==> src/rtl/uart_rx_logic.sv <==
// uart_rx_logic: oversampling UART receiver with start-bit
// validation, parity/stop checks and a valid/ready holding register.
module uart_rx_logic #(
  parameter int SYSTEM_CLK      = 125000000,
  parameter int BAUD_RATE       = 9600,
  parameter int OVERSAMPLE_RATE = 8,
  parameter int PARITY_MODE     = 0,
  parameter int STOP_MODE       = 1
) (
  input  logic       clk,
  input  logic       reset,
  input  logic       rx_i_data,
  input  logic       rx_i_ready,
  output logic [7:0] rx_o_data,
  output logic       rx_o_valid,
  output logic       rx_o_parity_err,
  output logic       rx_o_frame_err,
  output logic       rx_o_overrun,
  output logic       rx_o_busy
);

  localparam int DIV = SYSTEM_CLK / (BAUD_RATE * OVERSAMPLE_RATE);
  localparam int DW  = (DIV > 1) ? $clog2(DIV) : 1;
  localparam int OW  = $clog2(OVERSAMPLE_RATE);

  localparam logic [DW-1:0] DIV_LAST  = DW'(DIV - 1);
  localparam logic [OW-1:0] OS_LAST   = OW'(OVERSAMPLE_RATE - 1);
  localparam logic [OW-1:0] OS_HALF   = OW'(OVERSAMPLE_RATE / 2 - 1);
  localparam logic          ODD       = (PARITY_MODE == 1);
  localparam logic          STOP_LAST = (STOP_MODE == 2);

  typedef enum logic [2:0] {
    IDLE,
    START,
    DATA,
    PARITY,
    STOP,
    BREAK
  } state_t;

  state_t state, nxt;

  logic [1:0]    sync;
  logic          rxs;
  logic [DW-1:0] div_cnt;
  logic          tick;
  logic [OW-1:0] tcnt;
  logic          half_end;
  logic          bit_end;
  logic [2:0]    bidx;
  logic          sidx;
  logic [7:0]    shreg;
  logic          perr;
  logic          ferr;
  logic          ferr_now;
  logic          clr;
  logic          samp;
  logic          done;
  logic          accept;
  logic          load;

  assign rxs      = sync[1];
  assign tick     = (div_cnt == DIV_LAST);
  assign half_end = tick && (tcnt == OS_HALF);
  assign bit_end  = tick && (tcnt == OS_LAST);
  assign ferr_now = ferr | ~rxs;
  assign accept   = rx_o_valid & rx_i_ready;
  assign load     = done & (~rx_o_valid | rx_i_ready);
  assign rx_o_busy = (state != IDLE);

  // two-flop synchroniser for the asynchronous line, idles high
  always_ff @(posedge clk or posedge reset) begin
    if (reset) sync <= 2'b11;
    else       sync <= {sync[0], rx_i_data};
  end

  // oversample tick divider, re-phased on every detected start edge
  always_ff @(posedge clk or posedge reset) begin
    if (reset)             div_cnt <= '0;
    else if (clr || tick)  div_cnt <= '0;
    else                   div_cnt <= div_cnt + 1'b1;
  end

  // ticks elapsed since the last sample point
  always_ff @(posedge clk or posedge reset) begin
    if (reset)             tcnt <= '0;
    else if (clr || samp)  tcnt <= '0;
    else if (tick)         tcnt <= tcnt + 1'b1;
  end

  // state register
  always_ff @(posedge clk or posedge reset) begin
    if (reset) state <= IDLE;
    else       state <= nxt;
  end

  // next state and sample/complete strobes
  always_comb begin
    nxt  = state;
    clr  = 1'b0;
    samp = 1'b0;
    done = 1'b0;
    unique case (state)
      IDLE: begin
        if (!rxs) begin
          nxt = START;
          clr = 1'b1;
        end
      end
      START: begin
        if (half_end) begin
          samp = 1'b1;
          nxt  = rxs ? IDLE : DATA;
        end
      end
      DATA: begin
        if (bit_end) begin
          samp = 1'b1;
          if (bidx == 3'd7)
            nxt = (PARITY_MODE != 0) ? PARITY : STOP;
        end
      end
      PARITY: begin
        if (bit_end) begin
          samp = 1'b1;
          nxt  = STOP;
        end
      end
      STOP: begin
        if (bit_end) begin
          samp = 1'b1;
          if (sidx == STOP_LAST) begin
            done = 1'b1;
            nxt  = (ferr_now && !rxs) ? BREAK : IDLE;
          end
        end
      end
      BREAK: begin
        if (rxs) nxt = IDLE;
      end
      default: nxt = IDLE;
    endcase
  end

  // frame datapath: data shift, parity check, stop-bit tracking
  always_ff @(posedge clk or posedge reset) begin
    if (reset) begin
      bidx  <= '0;
      sidx  <= 1'b0;
      shreg <= '0;
      perr  <= 1'b0;
      ferr  <= 1'b0;
    end else if (clr) begin
      bidx <= '0;
      sidx <= 1'b0;
      perr <= 1'b0;
      ferr <= 1'b0;
    end else if (samp) begin
      case (state)
        DATA: begin
          shreg <= {rxs, shreg[7:1]};
          bidx  <= bidx + 1'b1;
        end
        PARITY: perr <= (^shreg) ^ rxs ^ ODD;
        STOP: begin
          if (!rxs) ferr <= 1'b1;
          sidx <= sidx + 1'b1;
        end
        default: begin
        end
      endcase
    end
  end

  // holding register with accept, drop-on-full and sticky overrun
  always_ff @(posedge clk or posedge reset) begin
    if (reset) begin
      rx_o_data       <= '0;
      rx_o_valid      <= 1'b0;
      rx_o_parity_err <= 1'b0;
      rx_o_frame_err  <= 1'b0;
      rx_o_overrun    <= 1'b0;
    end else begin
      if (load) begin
        rx_o_data       <= shreg;
        rx_o_parity_err <= perr;
        rx_o_frame_err  <= ferr_now;
        rx_o_valid      <= 1'b1;
      end else if (accept) begin
        rx_o_valid <= 1'b0;
      end
      if (done && rx_o_valid && !rx_i_ready)
        rx_o_overrun <= 1'b1;
      else if (accept)
        rx_o_overrun <= 1'b0;
    end
  end

endmodule
==> config.mk <==
export PLATFORM = ihp-sg13g2
export DESIGN_NAME = uart_rx_logic
export DESIGN_NICKNAME = d
export VERILOG_FILES = /design/src/rtl/uart_rx_logic.sv
export SDC_FILE = /design/constraint.sdc
export NUM_CORES = 1
export LEC_CHECK = 0
export ABC_AREA = 1
export BUFFER_PORTS_ARGS = -buffer_cell sg13g2_buf_2
export CORE_MARGIN = 20
export CORE_UTILIZATION = 45
export DETAILED_ROUTE_END_ITERATION = 7
export GPL_TIMING_DRIVEN = 1
export PLACE_DENSITY = 0.71
export SETUP_SLACK_MARGIN = 0.02
export SLEW_MARGIN = 40
export SYNTH_ARGS = -nofsm -noshare
export SYNTH_HDL_FRONTEND = slang
export SYNTH_SLANG_ARGS = --single-unit
==> constraint.sdc <==
create_clock -name clk -period 1.15 [get_ports clk]
set_input_delay 0.0575 -clock clk [delete_from_list [all_inputs] [get_ports clk]]
set_output_delay 0.0575 -clock clk [all_outputs]
set_load 0.005 [all_outputs]
==> results of run 1 <==
state kept, by name, indices dropped and copies added, names as in the netlist, 2 cells and up:
name / count
bidx: 3
div_cnt: 11
rx_o_data: 8
shreg: 8
state: 3
sync: 2
tcnt: 3
stage by stage:
| stage | hold WS [ns] | power (mW) |
|---|---|---|
| 2_1_floorplan | 0.108 | 2.82 |
| 3_3_place_gp | 0.165 | 3.11 |
| 3_5_place_dp | 0.168 | 3.12 |
| 4_1_cts | 0.198 | 3.82 |
| 5_1_grt | 0.204 | 4.10 |
| 6_report | 0.197 | 3.90 |
area by class of cell:
type                            instances  area [um^2]  share of cell area (%)
Clock inverter                          3         16.3                   0.317
Clock buffer                            9          131                    2.54
Inverter                               38          210                    4.08
Timing Repair Buffer                   83          835                    16.2
Multi-Input combinational cell        188         1740                    33.8
Sequential cell                        45         2220                    43.0
kinds of logic (layout without fill, tap and decap cells):
logic type,after synthesis,after routing,share of synthesized area [%]
XOR/XNOR,11,11,3.89
AND/OR/NAND/NOR,147,147,29.6
buffers and inverters,43,133,6.23
AO/OA/AOI/OAI,30,30,6.67
flip-flops,45,45,53.6
power by group through the flow:
stage,logic [mW],clock network (mW),registers (mW)
final,0.897,0.642,2.36
after global routing,1.00,0.724,2.37
after CTS,0.807,0.665,2.35
after detailed placement,0.748,0,2.37
after global placement,0.734,0,2.37
after floorplan,0.444,0,2.38
layout by cell type (no fill, tap or decap):
cell / n
nor3_1: 12
nand2b_1: 3
a22oi_1: 1
buf_2: 25
nor3_2: 7
nand3_1: 11
and3_1: 1
xnor2_1: 9
nand2_2: 15
dfrbpq_1: 38
o21ai_1: 22
inv_2: 2
buf_1: 44
buf_4: 12
a21oi_1: 7
nor2b_1: 4
nand4_1: 6
nor2_1: 23
buf_8: 9
xor2_1: 2
nand2_1: 54
nand3b_1: 2
dfrbpq_2: 7
inv_1: 39
dlygate4sd3_1: 2
nor2_2: 9
path summary, 6_finish.rpt:
path,slack (ns),startpoint,endpoint
min in group clk,0.20,sync[0],sync[1]
worst min register to register,0.20,sync[0],sync[1]
worst max-delay path,-0.01,div_cnt[8],rx_o_data[4]
worst max register to register,-0.01,div_cnt[8],rx_o_data[4]
worst min-delay path,0.20,reset,state[2]
max in group asynchronous,0.69,reset,shreg[1]
per-layer routing:
| metal | global-route usage, % | wire length (um) |
|---|---|---|
| Metal5 | 0 | 0 |
| Metal4 | 0 | 169 |
| Metal3 | 9.22 | 3110 |
| Metal2 | 13.7 | 3740 |
worst register-to-register path, stage by stage, from the launching register on:
cell	delay [ns]
dfrbpq_2	0.20
inv_2	0.03
nand3_1	0.11
inv_1	0.06
nand3b_1	0.09
buf_4	0.10
nor3_2	0.09
nand2_2	0.11
buf_8	0.11
o21ai_1	0.11
timing repair:
| item | in CTS | in global routing |
|---|---|---|
| hold endpoints to repair | 2 | 0 |
| hold buffers | 2 | 0 |
| endpoints found under the setup margin | 22 | 43 |
| resized for setup | 16 | 27 |
| pin swaps | 11 | 20 |
| setup buffers | 11 | 9 |
==> results.toml, run 1 <==
[routing]
via_per_inst = 5.41
drcViolationCount = 0
firstDrtPassIters = 4
drt-wirelength-per-cell_um = 19.2
wl_mm = 7.01
drtIter0Drc = 99
ant_nets = 0
vias = 1981

[setup_path]
endpoint_kind = "register"
path_cells = "inv_2 > nand3_1 > inv_1 > nand3b_1 > buf_4 > nor3_2 > nand2_2 > buf_8 > o21ai_1"
cpLargestDelayFamily = "simple AND/OR/NAND/NOR gates"
cp.buffers_inverters = 4
worstPathMaxFanout = 8
cp.depth = 9
slowest_stage = "dfrbpq_2"
start_kind = "register"
arrival_ns = 1.26
max_stage_delay_ns = 0.20
path_class = "reg -> reg"
critical_path_required_ns = 1.25
reg2reg_depth = 9

[timing]
slew_headroom_pct = 91.5
period_share_pct = 101
fin_worst_skew_ns = 0.00502
fin_crit_ns = 1.16
setup_tns_ns = -0.00971
setup_ws_ns = -0.00971
drv_slew = 0
setup_viol = 1
worst_pin_slew_ns = 0.214
drv_fanout = 0
hold_viol = 0
rsz0062_at_grt = "yes"
max_freq_mhz = 862

[synthesis]
yosys-top-cells-area = "dfrbpq_1 54%, nand2_1 12%, nor2_1 5.5%"
yosysTopAreaCell = "dfrbpq_1"
yosys_warnings = 1
syn_inst = 276
synth_top_area_share_pct = 53.6
synth_nets = 280
synth_ff_type = "dfrbpq_1"
netlist_area_um2 = 4110
synth-seq-cells = 45
yosysSeqAreaShare_pct = 53.6
synth_most_common_cell = "nand2_1"
synth_cell_type_count = 23
avgSynthCellArea_um2 = 14.9
synthTopCellsByCount = "66 x nand2_1, 45 x dfrbpq_1, 37 x inv_1"

[status]
violations = "setup timing"
status = "finished, violations left"

[layout]
fin_nets = 369
fill_cells = 476
drive_gt1_share_pct = 23.5
area_delta_synth_final_pct = 25.4
diodes = 0
final_cells = 366
utilization_pct = 59.8
stdcell_area_um2 = 5150

[placed_design]
port_buffers = 16
dp_worst_setup_slack_ns = -0.0166
gp_congestion = 0.466
hpwl_mm = 5.10
place_area_um2 = 4650
dp.cells = 333

[global_routing]
first_global_vias = 2032
grt_pass1_wl_mm = 11.3
grt_usage_pct = 5.61
antenna_found_initial = 0
overflow = 0
grt_max_degree = 9

[clock_network]
clk_pin_slew_ns = 0.05
clockBufferDepth = 2
insertion_delay_ns = 0.24
cts_buffers = 9
cts_tree = "built"
clock_sinks = 45
root_buffer = "buf_4"
htreeDepth = 3

[power]
power.share.clock_pct = 16.4
p_switching_mw = 0.935
share_comb_of_total_power_pct = 23.0
p_leak_nw = 242
seqPwrFrac_pct = 60.6
power.density_nw_per_um2 = 757
ir_drop_mv = 11.0
intPower_mw = 2.97
p_sw_share_pct = 24.0

[die]
rows = 24
start_util_pct = 47.7
tap_cells = 0
fp.dieH_um = 136
die_w_um = 136
core_um2 = 8620
ios = 17
dieArea_um2 = 18400

[run]
maxCapViolations = 0

[hold_path]
hold_path_class = "in -> async"
Power figures use the tool's default switching activity.
==> run 2, diff against run 1 <==
PLACE_DENSITY = unset   (was 0.71)
PLACE_DENSITY_LB_ADDON = 0.15   (was unset)
==> results.toml, run 2 (same netlist as run 1, synthesis figures left out) <==
[hold_path]
hp-start = "sync[0]"
whs_path_depth = 0
holdPathEnd = "sync[1]"
hold_path_class = "reg -> reg"

[routing]
drtIter0Drc = 56
drt-wirelength-per-cell_um = 18.3
vias = 1982
via_per_inst = 5.43
drcViolationCount = 0
firstDrtPassIters = 4
wl_mm = 6.70
ant_nets = 0

[layout]
diodes = 0
final_cells = 365
fin_nets = 368
area_delta_synth_final_pct = 22.4
top_register = "div_cnt"
drive_gt1_share_pct = 21.6
largestRegisters = "div_cnt: 11 flops, rx_o_data: 8 flops, shreg: 8 flops"
utilization_pct = 58.3
largest_reg_flops = 11
mostFrequentLayoutCell = "nand2_1"
stdcell_area_um2 = 5030
layout_common_cells = "55 x nand2_1, 45 x buf_1, 40 x inv_1"

[power]
p_leak_nw = 246
total_power_mw = 3.83
ir_drop_mv = 9.26
power.density_nw_per_um2 = 761

[clock_network]
root_buffer = "buf_4"
clk_pin_slew_ns = 0.05
clockBufferDepth = 2
insertion_delay_ns = 0.23
cts_buffers = 9
cts_tree = "built"
clock_sinks = 45
htreeDepth = 3

[timing]
drv_slew = 0
max_freq_mhz = 862
fin_crit_ns = 1.16
rsz0062_at_grt = "yes"
hold_viol = 0
period_share_pct = 101
timing.hold.ws_ns = 0.197
drv_fanout = 0
setup_ws_ns = -0.0103
slew_headroom_pct = 91.2
setup_tns_ns = -0.0103
fin_worst_skew_ns = 0.00663
setup_viol = 1
worst_pin_slew_ns = 0.222

[setup_path]
reg2reg_depth = 10
path_cells = "nand3_1 > buf_1 > nor2_2 > buf_1 > nand4_1 > nand2_2 > buf_2 > nand3_1 > nand2_1 > nor2_1"
r2r-start = "div_cnt[9]"
cp.buffers_inverters = 3
max_stage_delay_ns = 0.21
endpoint_kind = "register"
cpLargestDelayFamily = "simple AND/OR/NAND/NOR gates"
start_kind = "register"
arrival_ns = 1.28
worstPathMaxFanout = 4
path_class = "reg -> reg"
critical_path_required_ns = 1.27
slowest_stage = "dfrbpq_1"
r2r-end = "bidx[0]"
r2r_setup_slack_ns = -0.01

[die]
die_w_um = 136
ios = 17
dieArea_um2 = 18400
tap_cells = 0
start_util_pct = 47.7
core_um2 = 8620
rows = 24
fp.dieH_um = 136

[run]
maxCapViolations = 0

[global_routing]
use_metal3_pct = 9.62
grt_max_degree = 9
grt_pass1_wl_mm = 11.0
antenna_found_initial = 0
grt_usage_pct = 5.35
metal2_usage_pct = 12.0
grt.busiest_layer = "Metal2"
overflow = 0
first_global_vias = 2024
use_metal4_pct = 0.0260

[placed_design]
gp_congestion = 0.464
dp.cells = 337
dp_worst_setup_slack_ns = -0.0324
place_area_um2 = 4620
port_buffers = 16
hpwl_mm = 5.10

[status]
status = "finished, violations left"
violations = "setup timing"
[run 2: changes by cell type in the layout (fill, tap and decap cells not counted), moves of 2 or more]
cell and change:
buf_2 +3, buf_4 +2, nor3_2 -2, buf_8 -7
nor3_1 +2
[run 2: layout make-up]
| type | instances | area (um^2) |
|---|---|---|
| fill | 487 | 3590 |
| inverter | 38 | 209 |
| sequential | 45 | 2220 |
| clock inverter | 3 | 16.3 |
| multi-input combinational | 188 | 1730 |
| clock buffer | 9 | 131 |
| timing repair buffer | 82 | 733 |
[run 2: how the worst max path moves through the flow]
stage / slack, ns / depth (start not counted) / startpoint / endpoint
5_1_grt: -0.13 / 9 / div_cnt[9] / perr
3_5_place_dp: -0.03 / 10 / div_cnt[4] / perr
4_1_cts: 0.01 / 8 / div_cnt[0] / div_cnt[10]
6_report: -0.01 / 10 / div_cnt[9] / bidx[0]
3_3_place_gp: -0.03 / 8 / div_cnt[0] / div_cnt[10]
2_1_floorplan: 0.05 / 7 / div_cnt[4] / rx_o_data[0]
[run 2: metal layers]
metal	wire [um]	vias to the layer above	share of wire (%)
Metal4	112	0	1.7
Metal5	0	-	0
Metal3	3200	32	48
Metal1	-	1091	-
Metal2	3390	859	51
[run 2: what timing repair did]
action / in CTS / in global routing
hold buffers: 2 / 0
hold endpoints to repair: 2 / 0
setup endpoints to repair: 14 / 37
gates resized for setup: 11 / 23
setup buffers: 2 / 12
cloned: 0 / 0
pin swaps: 2 / 6
[run 2: report_power, final]
part	internal, mW	total, mW	switching, mW
Combinational	0.335	0.824	0.489
Sequential	2.30	2.38	0.0800
Clock	0.295	0.627	0.332
Total	2.93	3.83	0.901
==> run 3, diff against run 2 <==
==> constraint.sdc (replaced) <==
create_clock -name clk -period 1.15 [get_ports clk]
set_input_delay 0.115 -clock clk [delete_from_list [all_inputs] [get_ports clk]]
set_output_delay 0.115 -clock clk [all_outputs]
set_load 0.005 [all_outputs]
==> results.toml, run 3 (same netlist as run 1, synthesis figures left out) <==
[die]
tap_cells = 0
ios = 17
die_w_um = 136
dieArea_um2 = 18400
fp.dieH_um = 136
rows = 24
core_um2 = 8620
start_util_pct = 47.7

[timing]
drv_slew = 0
worst_pin_slew_ns = 0.222
drv_fanout = 0
setup_viol = 1
fin_worst_skew_ns = 0.00663
max_freq_mhz = 862
fin_crit_ns = 1.16
setup_ws_ns = -0.0103
slew_headroom_pct = 91.2
period_share_pct = 101
hold_viol = 0
timing.hold.ws_ns = 0.0397
rsz0062_at_grt = "yes"

[setup_path]
endpoint_kind = "register"
worstPathMaxFanout = 4
max_stage_delay_ns = 0.21
path_class = "reg -> reg"
reg2reg_depth = 10
cpLargestDelayFamily = "simple AND/OR/NAND/NOR gates"
cp.depth = 10
cp.buffers_inverters = 3
critical_path_required_ns = 1.27
arrival_ns = 1.28
start_kind = "register"
r2r-start = "div_cnt[9]"
path_cells = "nand3_1 > buf_1 > nor2_2 > buf_1 > nand4_1 > nand2_2 > buf_2 > nand3_1 > nand2_1 > nor2_1"
r2r_setup_slack_ns = -0.01
slowest_stage = "dfrbpq_1"
r2r-end = "bidx[0]"

[layout]
utilization_pct = 58.1
largestRegisters = "div_cnt: 11 flops, rx_o_data: 8 flops, shreg: 8 flops"
diodes = 0
drive_gt1_share_pct = 21.7
top_register = "div_cnt"
area_delta_synth_final_pct = 22.0
layout_common_cells = "55 x nand2_1, 45 x buf_1, 40 x inv_1"
mostFrequentLayoutCell = "nand2_1"
fin_nets = 367
largest_reg_flops = 11
final_cells = 364

[power]
p_leak_nw = 246
power.density_nw_per_um2 = 763
total_power_mw = 3.83
ir_drop_mv = 9.26

[routing]
wl_metal4_um = 112
vias = 1980
drt-wirelength-per-cell_um = 18.4
via_per_inst = 5.44
drcViolationCount = 0
wl_metal2_mm = 3.38
ant_nets = 0
dr_wl_metal3_mm = 3.19
wl_mm = 6.69
drtIter0Drc = 65
firstDrtPassIters = 4

[global_routing]
grt_usage_pct = 5.34
antenna_found_initial = 0
grt_pass1_wl_mm = 11.0
first_global_vias = 2019
overflow = 0
grt_max_degree = 9

[placed_design]
gp_congestion = 0.464
dp.cells = 337
hpwl_mm = 5.10
port_buffers = 16

[clock_network]
root_buffer = "buf_4"
cts_tree = "built"
clk_pin_slew_ns = 0.05
htreeDepth = 3
cts_buffers = 9
clockBufferDepth = 2
insertion_delay_ns = 0.23
clock_sinks = 45

[hold_path]
hp-start = "rx_i_ready"
holdPathEnd = "rx_o_overrun"
hold_path_class = "in -> reg"
whs_path_depth = 2

[run]
maxCapViolations = 0

[status]
violations = "setup timing"
status = "finished, violations left"
-- run 3: changes by cell type in the layout (fill, tap and decap cells not counted) --
| cell | previous run | this run |
|---|---|---|
| dlygate4sd3_1 | 2 | 1 |
-- run 3: worst register-to-register path, stage delays in order, from the launching register on --
cell and delay, ns:
dfrbpq_1 0.21, nand3_1 0.12, buf_1 0.11, nor2_2 0.07
buf_1 0.09, nand4_1 0.15, nand2_2 0.08, buf_2 0.09
nand3_1 0.07, nand2_1 0.04, nor2_1 0.03
-- run 3: what timing repair did --
item | in CTS | in global routing
pin swaps | 2 | 6
resized for setup | 11 | 23
setup endpoints to repair | 14 | 37
setup buffers | 2 | 12
hold buffers | 1 | 0
endpoints found under the hold margin | 1 | 0
-- run 3: worst max-delay path by stage --
| stage | from | to | slack [ns] |
|---|---|---|---|
| global placement | div_cnt[0] | div_cnt[10] | -0.03 |
| CTS | div_cnt[0] | div_cnt[10] | 0.01 |
| global route | div_cnt[9] | perr | -0.13 |
| floorplan | reset | bidx[0] | 0.04 |
| detailed placement | div_cnt[4] | perr | -0.03 |
| finish | div_cnt[9] | bidx[0] | -0.01 |
-- run 3: final cells by class --
class,instances,area [um^2]
Fill cell,489,3610
Clock inverter,3,16.3
Clock buffer,9,131
Timing Repair Buffer,81,717
Sequential cell,45,2220
Multi-Input combinational cell,188,1730
Inverter,38,209
-- run 3: routing by layer --
layer	share of wire [%]	track usage [%]	vias up
Metal5	0	0	-
Metal4	1.7	0.0260	0
Metal3	48	9.62	32
Metal2	51	12.0	859
Metal1	-	-	1089
-- run 3: stage by stage --
stage | TNS, ns | setup slack [ns] | cell area [um^2]
floorplan | 0 | 0.0416 | 4110
global placement | -0.0292 | -0.0292 | 4620
detailed placement | -0.0440 | -0.0324 | 4620
CTS | 0 | 0.0118 | 4840
global route | -2.24 | -0.134 | 5010
finish | -0.0103 | -0.0103 | 5010
-- run 3: power by group --
group	internal (mW)	switching, mW
combinational	0.333	0.489
sequential	2.30	0.0800
clock	0.295	0.332
total	2.92	0.901
